**config.mk**
```make
export PLATFORM = asap7
export DESIGN_NAME = fetch_unit_flat
export DESIGN_NICKNAME = d
export VERILOG_FILES = /design/src/rtl/fetch_unit_if.sv /design/src/rtl/fetch_unit.sv /design/src/flat_wrapper.sv
export SDC_FILE = /design/constraint.sdc
export NUM_CORES = 1
export LEC_CHECK = 0
export BUFFER_PORTS_ARGS = -buffer_cell BUFx2_ASAP7_75t_R
export CAP_MARGIN = 10
export CORE_UTILIZATION = 38
export CORNER = WC
export CTS_BUF_LIST = BUFx4_ASAP7_75t_R BUFx8_ASAP7_75t_R
export DETAILED_ROUTE_END_ITERATION = 6
export SLEW_MARGIN = 0
export SYNTH_ARGS = -nofsm -noshare
export SYNTH_HDL_FRONTEND = slang
export SYNTH_SLANG_ARGS = --single-unit
```
**constraint.sdc**
```tcl
# times in ps, capacitances in fF
create_clock -name clk -period 840 [get_ports clk]
set_input_delay 210 -clock clk [delete_from_list [all_inputs] [get_ports clk]]
set_output_delay 210 -clock clk [all_outputs]
set_load 3 [all_outputs]
```
**src/rtl/fetch_unit_if.sv**
```systemverilog
// Instruction-memory request/grant/response bus between the fetch stage and
// instruction memory. The fetch stage is the master; memory is the slave.
interface fetch_unit_if;
    logic        imem_req;
    logic [31:0] imem_addr;
    logic        imem_gnt;
    logic        imem_rvalid;
    logic [31:0] imem_rdata;

    modport master (
        output imem_req,
        output imem_addr,
        input  imem_gnt,
        input  imem_rvalid,
        input  imem_rdata
    );

    modport slave (
        input  imem_req,
        input  imem_addr,
        output imem_gnt,
        output imem_rvalid,
        output imem_rdata
    );
endinterface

```
**src/rtl/fetch_unit.sv**
```systemverilog
// Instruction-fetch stage: holds the architectural PC, fetches the word at PC
// over a request/grant/response bus, presents it downstream and loads the
// next PC on retire. Halt and misaligned next-PC values park the stage in a
// terminal state until reset.
module fetch_unit #(
    parameter logic [31:0] RESET_PC = 32'h0000_3000,
    parameter int          CNT_W    = 32
) (
    input  logic             clk,
    input  logic             rst,
    input  logic [31:0]      npc,
    input  logic             instr_ready,
    input  logic             halt,
    fetch_unit_if.master     imem,
    output logic [31:0]      pc,
    output logic [31:0]      instr,
    output logic             instr_valid,
    output logic             halted,
    output logic             misalign,
    output logic [CNT_W-1:0] retire_cnt
);

    typedef enum logic [2:0] {
        S_REQ  = 3'd0,
        S_WAIT = 3'd1,
        S_HOLD = 3'd2,
        S_HALT = 3'd3,
        S_ERR  = 3'd4
    } state_e;

    state_e           state_q,       state_d;
    logic [31:0]      pc_q,          pc_d;
    logic [31:0]      instr_q,       instr_d;
    logic             instr_valid_q, instr_valid_d;
    logic             halted_q,      halted_d;
    logic             misalign_q,    misalign_d;
    logic [CNT_W-1:0] retire_cnt_q,  retire_cnt_d;
    logic             imem_req_q,    imem_req_d;

    // Next-state and datapath update; every register holds unless its state acts.
    always_comb begin
        state_d       = state_q;
        pc_d          = pc_q;
        instr_d       = instr_q;
        instr_valid_d = instr_valid_q;
        halted_d      = halted_q;
        misalign_d    = misalign_q;
        retire_cnt_d  = retire_cnt_q;

        case (state_q)
            S_REQ: begin
                if (imem.imem_gnt) begin
                    state_d = S_WAIT;
                end else begin
                    state_d = S_REQ;
                end
            end
            S_WAIT: begin
                // Only responses seen while waiting are captured, so a
                // response coincident with the grant is dropped.
                if (imem.imem_rvalid) begin
                    instr_d       = imem.imem_rdata;
                    instr_valid_d = 1'b1;
                    state_d       = S_HOLD;
                end else begin
                    state_d = S_WAIT;
                end
            end
            S_HOLD: begin
                if (instr_ready) begin
                    retire_cnt_d  = retire_cnt_q + CNT_W'(1);
                    instr_valid_d = 1'b0;
                    // Halt wins over the alignment check; pc stays put.
                    if (halt) begin
                        halted_d = 1'b1;
                        state_d  = S_HALT;
                    end else if (npc[1:0] != 2'b00) begin
                        misalign_d = 1'b1;
                        state_d    = S_ERR;
                    end else begin
                        pc_d    = npc;
                        state_d = S_REQ;
                    end
                end else begin
                    state_d = S_HOLD;
                end
            end
            S_HALT: begin
                state_d = S_HALT;
            end
            S_ERR: begin
                state_d = S_ERR;
            end
            default: begin
                // Unreachable encoding: park safely with nothing presented.
                instr_valid_d = 1'b0;
                state_d       = S_ERR;
            end
        endcase

        // Request flop tracks the state being entered so it is registered.
        imem_req_d = (state_d == S_REQ);
    end

    // State and datapath registers with synchronous reset overriding all.
    always_ff @(posedge clk) begin
        if (rst) begin
            state_q       <= S_REQ;
            pc_q          <= RESET_PC;
            instr_q       <= 32'h0000_0000;
            instr_valid_q <= 1'b0;
            halted_q      <= 1'b0;
            misalign_q    <= 1'b0;
            retire_cnt_q  <= '0;
            imem_req_q    <= 1'b1;
        end else begin
            state_q       <= state_d;
            pc_q          <= pc_d;
            instr_q       <= instr_d;
            instr_valid_q <= instr_valid_d;
            halted_q      <= halted_d;
            misalign_q    <= misalign_d;
            retire_cnt_q  <= retire_cnt_d;
            imem_req_q    <= imem_req_d;
        end
    end

    assign imem.imem_req  = imem_req_q;
    assign imem.imem_addr = pc_q;
    assign pc             = pc_q;
    assign instr          = instr_q;
    assign instr_valid    = instr_valid_q;
    assign halted         = halted_q;
    assign misalign       = misalign_q;
    assign retire_cnt     = retire_cnt_q;

endmodule

```
**src/flat_wrapper.sv**
```systemverilog
// flat-port wrapper written by rule: the top's interface ports become plain ports
module fetch_unit_flat 
#(
    parameter logic [31:0] RESET_PC = 32'h0000_3000,
    parameter int          CNT_W    = 32
)
  (clk, rst, npc, instr_ready, halt, pc, instr, instr_valid, halted, misalign, retire_cnt, imem_imem_req, imem_imem_addr, imem_imem_gnt, imem_imem_rvalid, imem_imem_rdata);
  fetch_unit_if imem_i ();
  input  logic clk;
  input  logic rst;
  input  logic [31:0] npc;
  input  logic instr_ready;
  input  logic halt;
  output logic [31:0] pc;
  output logic [31:0] instr;
  output logic instr_valid;
  output logic halted;
  output logic misalign;
  output logic [CNT_W-1:0] retire_cnt;
  output wire logic [$bits(imem_i.imem_req)-1:0] imem_imem_req;
  output wire logic [$bits(imem_i.imem_addr)-1:0] imem_imem_addr;
  input wire logic [$bits(imem_i.imem_gnt)-1:0] imem_imem_gnt;
  input wire logic [$bits(imem_i.imem_rvalid)-1:0] imem_imem_rvalid;
  input wire logic [$bits(imem_i.imem_rdata)-1:0] imem_imem_rdata;
  assign imem_imem_req = imem_i.imem_req;
  assign imem_imem_addr = imem_i.imem_addr;
  assign imem_i.imem_gnt = imem_imem_gnt;
  assign imem_i.imem_rvalid = imem_imem_rvalid;
  assign imem_i.imem_rdata = imem_imem_rdata;
  fetch_unit #(.RESET_PC(RESET_PC), .CNT_W(CNT_W)) u_core (.clk(clk), .rst(rst), .npc(npc), .instr_ready(instr_ready), .halt(halt), .imem(imem_i), .pc(pc), .instr(instr), .instr_valid(instr_valid), .halted(halted), .misalign(misalign), .retire_cnt(retire_cnt));
endmodule
```
==> results of run 1 <==
[worst max path at each step]
stage | start | cells after the start | endpoint | slack, ps
after floorplan | instr_ready | 8 | u_core.imem.imem_addr[31] | 292
after global placement | instr_ready | 6 | u_core.retire_cnt[31] | 234
after detailed placement | instr_ready | 6 | u_core.retire_cnt[31] | 232
final | u_core.retire_cnt[2] | 5 | u_core.retire_cnt[31] | 314
after CTS | u_core.retire_cnt[2] | 5 | u_core.retire_cnt[31] | 313
after global routing | u_core.retire_cnt[2] | 5 | u_core.retire_cnt[31] | 296
[worst max-delay path: stages, from the launching register on]
cell      delay (ps)
DFFHQNx1         107
OR4x1             72
OR5x1            149
OR4x2            106
OAI21x1           22
AND3x2            43
[per-layer routing]
metal / wire, µm / GRT usage (%) / part of all wire (%)
M6: 0 / 0 / 0
M2: 573 / 16.3 / 39
M5: 115 / 3.62 / 7.9
M7: 0 / 0 / 0
M4: 180 / 2.93 / 12
M3: 585 / 11.9 / 40
[power by group through the flow]
stage / registers [mW] / logic [mW] / clock network, mW
final: 0.122 / 0.0260 / 0.0584
after global placement: 0.127 / 0.0259 / 0
after floorplan: 0.126 / 0.0203 / 0
after detailed placement: 0.127 / 0.0261 / 0
after CTS: 0.122 / 0.0262 / 0.0598
after global routing: 0.122 / 0.0275 / 0.0632
[sequential cells by signal, summed over array words and instances, names as in the netlist]
name,flops
u_core.halted,1
u_core.imem.imem_addr,32
u_core.imem.imem_req,1
u_core.instr,32
u_core.instr_valid,1
u_core.misalign,1
u_core.retire_cnt,32
u_core.state_q,3
[area by class of cell]
cell class / instances / area, µm²
sequential: 103 / 30.0
multi-input combinational: 266 / 27.9
timing repair buffer: 205 / 15.0
tap: 100 / 2.92
clock inverter: 5 / 0.408
fill: 938 / 103
clock buffer: 11 / 1.12
inverter: 105 / 4.65
[cell families (layout without fill, tap and decap cells)]
family / count (synthesis) / count (layout)
AOI/OAI and AO/OA: 83 / 83
xor gates and xnor gates: 20 / 20
buffers and inverters: 229 / 326
DFF: 103 / 103
and+or+nand+nor: 163 / 163
[cell usage in the layout, fill, tap and decap left out, drive strengths merged]
cell type,netlist,final
INV,105,110
NAND2,67,67
OR2,5,5
OR3,24,24
OA211,60,60
AO222,1,1
XNOR2,20,20
NOR2,5,5
OA21,1,1
OR4,21,21
DFFHQN,103,103
AND3,15,15
AND2,20,20
BUF,124,216
AOI21,3,3
OR5,6,6
AOI211,3,3
AO21,6,6
OAI21,9,9
[metrics by stage]
stage	worst slack (ps)	std cells	hold WS [ps]	util [%]
4_1_cts	313	795	81.3	44.3
3_5_place_dp	232	779	81.4	43.5
6_report	314	795	80.7	44.3
2_1_floorplan	292	598	76.6	-
5_1_grt	296	795	83.8	44.3
3_3_place_gp	234	779	80.0	43.5
==> reports/qor.csv, run 1 <==
metric,value,unit
final hold violation count,0,
r2r worst-path depth,5,
post-synthesis compound-gate area fraction,13.5,%
FMAX,1.90,GHz
R2R Path Start,u_core.retire_cnt[2],
Initial DRT Pass Iterations,3,
Synth async-reset ratio,0,%
"Max FO, Critical Path",18,
Skew-Pair Late Insertion Delay,96,ps
diode count,0,
"Period Utilization, post-route",62.6,%
largest area contributor in the netlist,DFFHQNx1,
Worst R2R Setup Slack,314,ps
Post-CTS Resized,0,
clock-pin slew on the worst setup and hold paths,46,ps
Post-CTS Repair Setup Buffers,0,
critical path type,reg2reg,
Yosys reg bits,103,
Clock Power Share,28.4,%
Final Power,206,µW
final setup violation count,0,
Yosys cell types,28,
Horiz. Die Dim,15.8,µm
DRC Markers,0,
area share of xor/xnor cells in the synthesized design,4.55,%
fin crit period,526,ps
Setup crit end kind,register,
worst-margin pin slew,262,ps
Die ar.,249,µm²
Startpoint Class,register,
CTS tree,done,
Total GRT Usage,7.01,%
Ports,202,
Sw Share,25.6,%
placed inst area,80.5,µm²
worst clock skew,7.72,ps
num rows,50,
r2r endpoint,u_core.retire_cnt[31],
Initial Util,39.0,%
sequential element share of the synthesized area,41.6,%
CP required,913,ps
DR vias,4911,
cell-internal power,152,µW
Hold Startpoint,u_core.misalign,
gpl congestion,0.544,
leading cell type by number of instances after synthesis,BUFx2,
number of global-route vias before repair,4786,
DP HPWL,1090,µm
syn_nets,668,
switching power,52.7,µW
max-cap viol count,0,
Mapped Area,72.2,µm²
crit path DAT,599,ps
post-route cell area,82.1,µm²
total CTS buffers,9,
largest cells by area after synthesis,"DFFHQNx1 42%, BUFx2 11%, OA211x2 9.7%",
top-area cell type share of the netlist area,41.6,%
RSZ-0062 raised after global routing,no,
detailed router's first-iteration violation count,122,
CTS Buffer Depth,2,
Worst Hold Class,reg2reg,
status,"finished, final reports clean",
Final ANT Viol Nets,0,
Leakage Power,1200,nW
Mapped Cells,598,
Worst Hold Path Cells,1,
power share of the combinational group,12.6,%
peak supply drop,0.865,mV
Setup TNS,0,ps
Syn Area/Cell,0.121,µm²
Root Buffer,BUFx4,
synthesis-to-finish area growth,13.7,%
residual overflow from global routing,0,
Adder-Cell Fraction of Synth Area,0,%
Slew Limit Fails,0,
Min-Delay Endpoint,u_core.misalign,
wire length per cell,1.83,µm
I/O Buffers,201,
DR vias/cell,6.18,
clock sinks,103,
die height,15.8,µm
yosys warns,1,
Layout Nets,760,
simple-gate share of the synthesized area,20.7,%
largest net degree at the start of global routing,82,
pwr dens,2510,nW/µm²
share of layout cells above drive strength 1,48.5,%
"Primary FF master, synth",DFFHQNx1,
Slew HR,18.1,%
Seq pwr share,59.0,%
H-tree depth,3,
largest family of logic cells by synthesized area,simple AND/OR/NAND/NOR gates,
"top cells by count, synth","113 x BUFx2, 104 x INVx1, 103 x DFFHQNx1",
Post-Route WL,1450,µm
first-pass GRT wire length,2280,µm
Core Area,185,µm²
"Hold-fix buffers, CTS",0,
No activity file was read; power rests on OpenSTA's default activity.
==> run 2, diff against run 1 <==
==> constraint.sdc (replaced) <==
# times in ps, capacitances in fF
create_clock -name clk -period 486 [get_ports clk]
set_input_delay 121.5 -clock clk [delete_from_list [all_inputs] [get_ports clk]]
set_output_delay 121.5 -clock clk [all_outputs]
set_load 3 [all_outputs]
==> run 2 against run 1 <==
Against the previous run:
- critical endpoint unchanged
- die area unchanged
- routed wire length increased by 1.2%
- register-to-register slack got worse by 280 ps
==> reports/qor.csv, run 2 (synthesized netlist as in run 1, its figures left out) <==
metric,value,unit
"Max FO, Critical Path",6,
post-route cell area,83.5,µm²
Initial Util,39.0,%
"Hold-fix buffers, CTS",0,
Horiz. Die Dim,15.8,µm
total CTS buffers,9,
Slew HR,47.6,%
"commonest non-fill, non-tap cell in the layout",BUFx2,
DR vias/cell,6.14,
synthesis-to-finish area growth,15.7,%
FMAX,2.22,GHz
Ports,202,
share of layout cells above drive strength 1,49.6,%
worst clock skew,7.49,ps
first-pass GRT wire length,2280,µm
Post-CTS Repair Setup Buffers,0,
clock sinks,103,
fin crit period,450,ps
CP cell instances,"OR5x1, OR4x2, OR4x2, OAI21x1, AND3x2",
Total GRT Usage,7.01,%
worst-margin pin slew,168,ps
RSZ-0062 raised after global routing,no,
Final ANT Viol Nets,0,
DP HPWL,1120,µm
most frequent cells in the layout,"216 x BUFx2, 103 x INVx1, 103 x DFFHQNx1",
crit path DAT,524,ps
DRC Markers,0,
Initial DRT Pass Iterations,2,
status,"finished, final reports clean",
diode count,0,
"slowest stage delay, CP",109,ps
Worst Path Buf+Inv,0,
Startpoint Class,register,
Final WS setup,35.9,ps
Root Buffer,BUFx4,
Die ar.,249,µm²
number of global-route vias before repair,4841,
Skew-Pair Late Insertion Delay,97,ps
critical path type,reg2reg,
residual overflow from global routing,0,
Leakage Power,1230,nW
Layout Nets,776,
die height,15.8,µm
Worst Hold Class,in2reg,
largest net degree at the start of global routing,72,
DR vias,4983,
"Period Utilization, post-route",92.6,%
pwr dens,4290,nW/µm²
final hold violation count,0,
Setup TNS,0,ps
H-tree depth,3,
Setup crit end kind,register,
num rows,50,
"slowest stage cell, crit path",DFFHQNx1,
clock-pin slew on the worst setup and hold paths,47,ps
cell mode on critical path,OR4x2,
Slew Limit Fails,0,
Post-CTS Resized,0,
CTS Buffer Depth,2,
wire length per cell,1.82,µm
detailed router's first-iteration violation count,127,
I/O Buffers,201,
CP required,560,ps
Crit path max-delay family,simple AND/OR/NAND/NOR gates,
gpl congestion,0.544,
Post-Route WL,1470,µm
max-cap viol count,0,
final setup violation count,0,
placed inst area,81.9,µm²
peak supply drop,1.23,mV
dpl ws,4.79,ps
Core Area,185,µm²
CTS tree,done,
run 2: cell count changes in the layout (fill, tap and decap cells not counted), sizes merged:
cell,delta
BUF,+16
run 2: final cells by class:
| cell class | instances | area [µm²] |
|---|---|---|
| Inverter | 105 | 4.65 |
| Timing Repair Buffer | 221 | 16.4 |
| Clock buffer | 11 | 1.20 |
| Clock inverter | 5 | 0.394 |
| Tap cell | 100 | 2.92 |
| Multi-Input combinational cell | 266 | 27.9 |
| Fill cell | 994 | 102 |
| Sequential cell | 103 | 30.0 |
run 2: worst reg2reg max path, delay by kind of cell, from the launching register on:
family	cells	stage delay, ps
compound gates	1	23
simple gates	4	296
flops	1	109
run 2: path summary, 6_finish.rpt:
path,from,endpoint,slack [ps],cells past startpoint
worst max-delay path,u_core.retire_cnt[16],u_core.retire_cnt[31],36,5
worst min-delay path,imem_imem_rdata[12],u_core.instr[12],67,2
worst max register to register,u_core.retire_cnt[16],u_core.retire_cnt[31],36,5
worst min register to register,u_core.misalign,u_core.misalign,80,1
run 2: metrics by stage:
step,power (mW),instances,hold slack (ps),util (%)
final,0.358,811,66.6,45.1
after global routing,0.369,811,56.2,45.1
after CTS,0.361,811,61.8,45.1
after detailed placement,0.264,795,79.4,44.2
after global placement,0.263,795,79.6,44.2
after floorplan,0.252,598,76.6,-
run 2: where the power goes:
group	internal (mW)	switching, mW	leakage (nW)
registers	0.205	0.00404	265
clock network	0.0383	0.0647	25.8
logic	0.0220	0.0224	943
total	0.266	0.0911	1230
run 2: layer usage:
layer	global-route usage (%)	wire length, µm	vias up
M1	-	-	2022
M2	15.7	568	2531
M3	12.7	619	322
M4	3.10	181	108
M5	3.14	102	0
M6	0	0	0
M7	0	0	-
==> run 3, diff against run 2 <==
--- a/config.mk
+++ b/config.mk
@@ -7,10 +7,13 @@
 export LEC_CHECK = 0
 export BUFFER_PORTS_ARGS = -buffer_cell BUFx2_ASAP7_75t_R
 export CAP_MARGIN = 10
+export CORE_MARGIN = 1
 export CORE_UTILIZATION = 38
 export CORNER = WC
 export CTS_BUF_LIST = BUFx4_ASAP7_75t_R BUFx8_ASAP7_75t_R
 export DETAILED_ROUTE_END_ITERATION = 6
+export HOLD_SLACK_MARGIN = 10.0
+export REMOVE_ABC_BUFFERS = 1
 export SLEW_MARGIN = 0
 export SYNTH_ARGS = -nofsm -noshare
 export SYNTH_HDL_FRONTEND = slang
==> run 3 against run 2 <==
Against the previous run:
- sequential cell count did not move
- largest cell class unchanged
- combinational power fell by 1%
- critical path depth rose by 1
- utilization rose by 0.30 points
==> reports/qor.csv, run 3 (synthesized netlist as in run 1, its figures left out) <==
metric,value,unit
Initial Util,39.0,%
Layout Nets,774,
wire length per cell,1.80,µm
"Hold-fix buffers, CTS",0,
Hold Startpoint,imem_imem_rdata[23],
"slowest stage delay, CP",88,ps
RSZ-0062 raised after global routing,no,
post-placement cell count,793,
DR vias,4983,
"Max FO, Critical Path",18,
pwr dens,4300,nW/µm²
Leakage Power,1230,nW
H-tree depth,3,
fin crit period,452,ps
Die ar.,249,µm²
Horiz. Die Dim,15.8,µm
Final WS setup,34.4,ps
die height,15.8,µm
critical path type,reg2reg,
Final ANT Viol Nets,0,
Slew Limit Fails,0,
Crit path max-delay family,simple AND/OR/NAND/NOR gates,
peak supply drop,1.50,mV
CP cell instances,"OR4x1, OR5x1, BUFx6f, OR4x2, OAI21x1, AND3x2",
CP required,562,ps
DP HPWL,1110,µm
max-cap viol count,0,
DRC Markers,0,
Finished Layout Cells,809,
Storage cell area,30.0,µm²
Worst R2R Setup Slack,34,ps
FMAX,2.21,GHz
final hold violation count,0,
num rows,50,
status,"finished, final reports clean",
first-pass GRT wire length,2270,µm
Ports,202,
R2R Path Start,u_core.retire_cnt[3],
area taken by multi-input logic gates,27.9,µm²
clock sinks,103,
"slowest stage cell, crit path",DFFHQNx1,
Core Area,185,µm²
Skew-Pair Late Insertion Delay,99,ps
most frequent cells in the layout,"213 x BUFx2, 103 x INVx1, 103 x DFFHQNx1",
gpl congestion,0.572,
Worst Hold Class,in2reg,
Post-CTS Resized,0,
Min-Delay Endpoint,u_core.instr[23],
crit path DAT,528,ps
Crit path depth,6,
Total GRT Usage,7.04,%
CTS tree,done,
final setup violation count,0,
clock-pin slew on the worst setup and hold paths,50,ps
Post-Route WL,1460,µm
share of layout cells above drive strength 1,49.5,%
Root Buffer,BUFx4,
r2r worst-path depth,6,
largest net degree at the start of global routing,65,
r2r endpoint,u_core.retire_cnt[31],
Slew HR,48.9,%
detailed router's first-iteration violation count,45,
Initial DRT Pass Iterations,3,
worst hold slack,63.7,ps
Final Power,361,µW
Post-CTS Repair Setup Buffers,0,
Worst Hold Path Cells,2,
total CTS buffers,9,
number of global-route vias before repair,4874,
"commonest non-fill, non-tap cell in the layout",BUFx2,
Startpoint Class,register,
I/O Buffers,201,
DR vias/cell,6.16,
Setup crit end kind,register,
fillers,961,
synthesis-to-finish area growth,16.5,%
worst clock skew,7.79,ps
"Period Utilization, post-route",92.9,%
residual overflow from global routing,0,
dpl ws,14.0,ps
CTS Buffer Depth,2,
diode count,0,
Worst Path Buf+Inv,1,
worst-margin pin slew,163,ps
Util after Layout,45.4,%
-- run 3: worst register-to-register path, stage by stage (launching register included) --
cell,delay [ps]
DFFHQNx1,88
OR4x1,69
OR5x1,84
BUFx6f,44
OR4x2,79
OAI21x1,23
AND3x2,44
-- run 3: area by class of cell --
| cell class | count | share of cell area, % |
|---|---|---|
| clock inverter | 6 | 1.49 |
| multi-input combinational | 266 | 33.2 |
| inverter | 105 | 5.53 |
| timing repair buffer | 219 | 19.3 |
| tap | 100 | 3.47 |
| clock buffer | 10 | 1.21 |
| sequential | 103 | 35.7 |
-- run 3: worst max path at each step --
stage	startpoint	endpoint	slack [ps]
after detailed placement	instr_ready	u_core.retire_cnt[31]	14
after floorplan	instr_ready	u_core.imem.imem_addr[12]	-191
final	u_core.retire_cnt[3]	u_core.retire_cnt[31]	34
after global placement	instr_ready	u_core.retire_cnt[16]	16
after CTS	u_core.retire_cnt[3]	u_core.retire_cnt[31]	33
after global routing	u_core.retire_cnt[3]	u_core.retire_cnt[31]	22
-- run 3: layer usage --
layer	global-route usage, %	vias to the layer above	wire length, µm
M2	15.7	2552	579
M5	3.49	0	96
M1	-	2020	-
M7	0	-	0
M4	3.18	107	177
M6	0	0	0
M3	12.5	304	606
-- run 3: stage by stage --
stage	setup TNS, ps	instance area (µm²)
final	0	84.1
after global placement	0	81.8
after CTS	0	84.1
after floorplan	-10042	62.6
after detailed placement	0	81.8
after global routing	0	84.1
-- run 3: report_power, final --
group          internal, mW  leakage [nW]  switching [mW]  total, mW
Combinational        0.0219           940          0.0219     0.0448
Clock                0.0360          26.9          0.0708      0.107
Sequential            0.205           265         0.00424      0.210
Total                 0.263          1230          0.0970      0.361
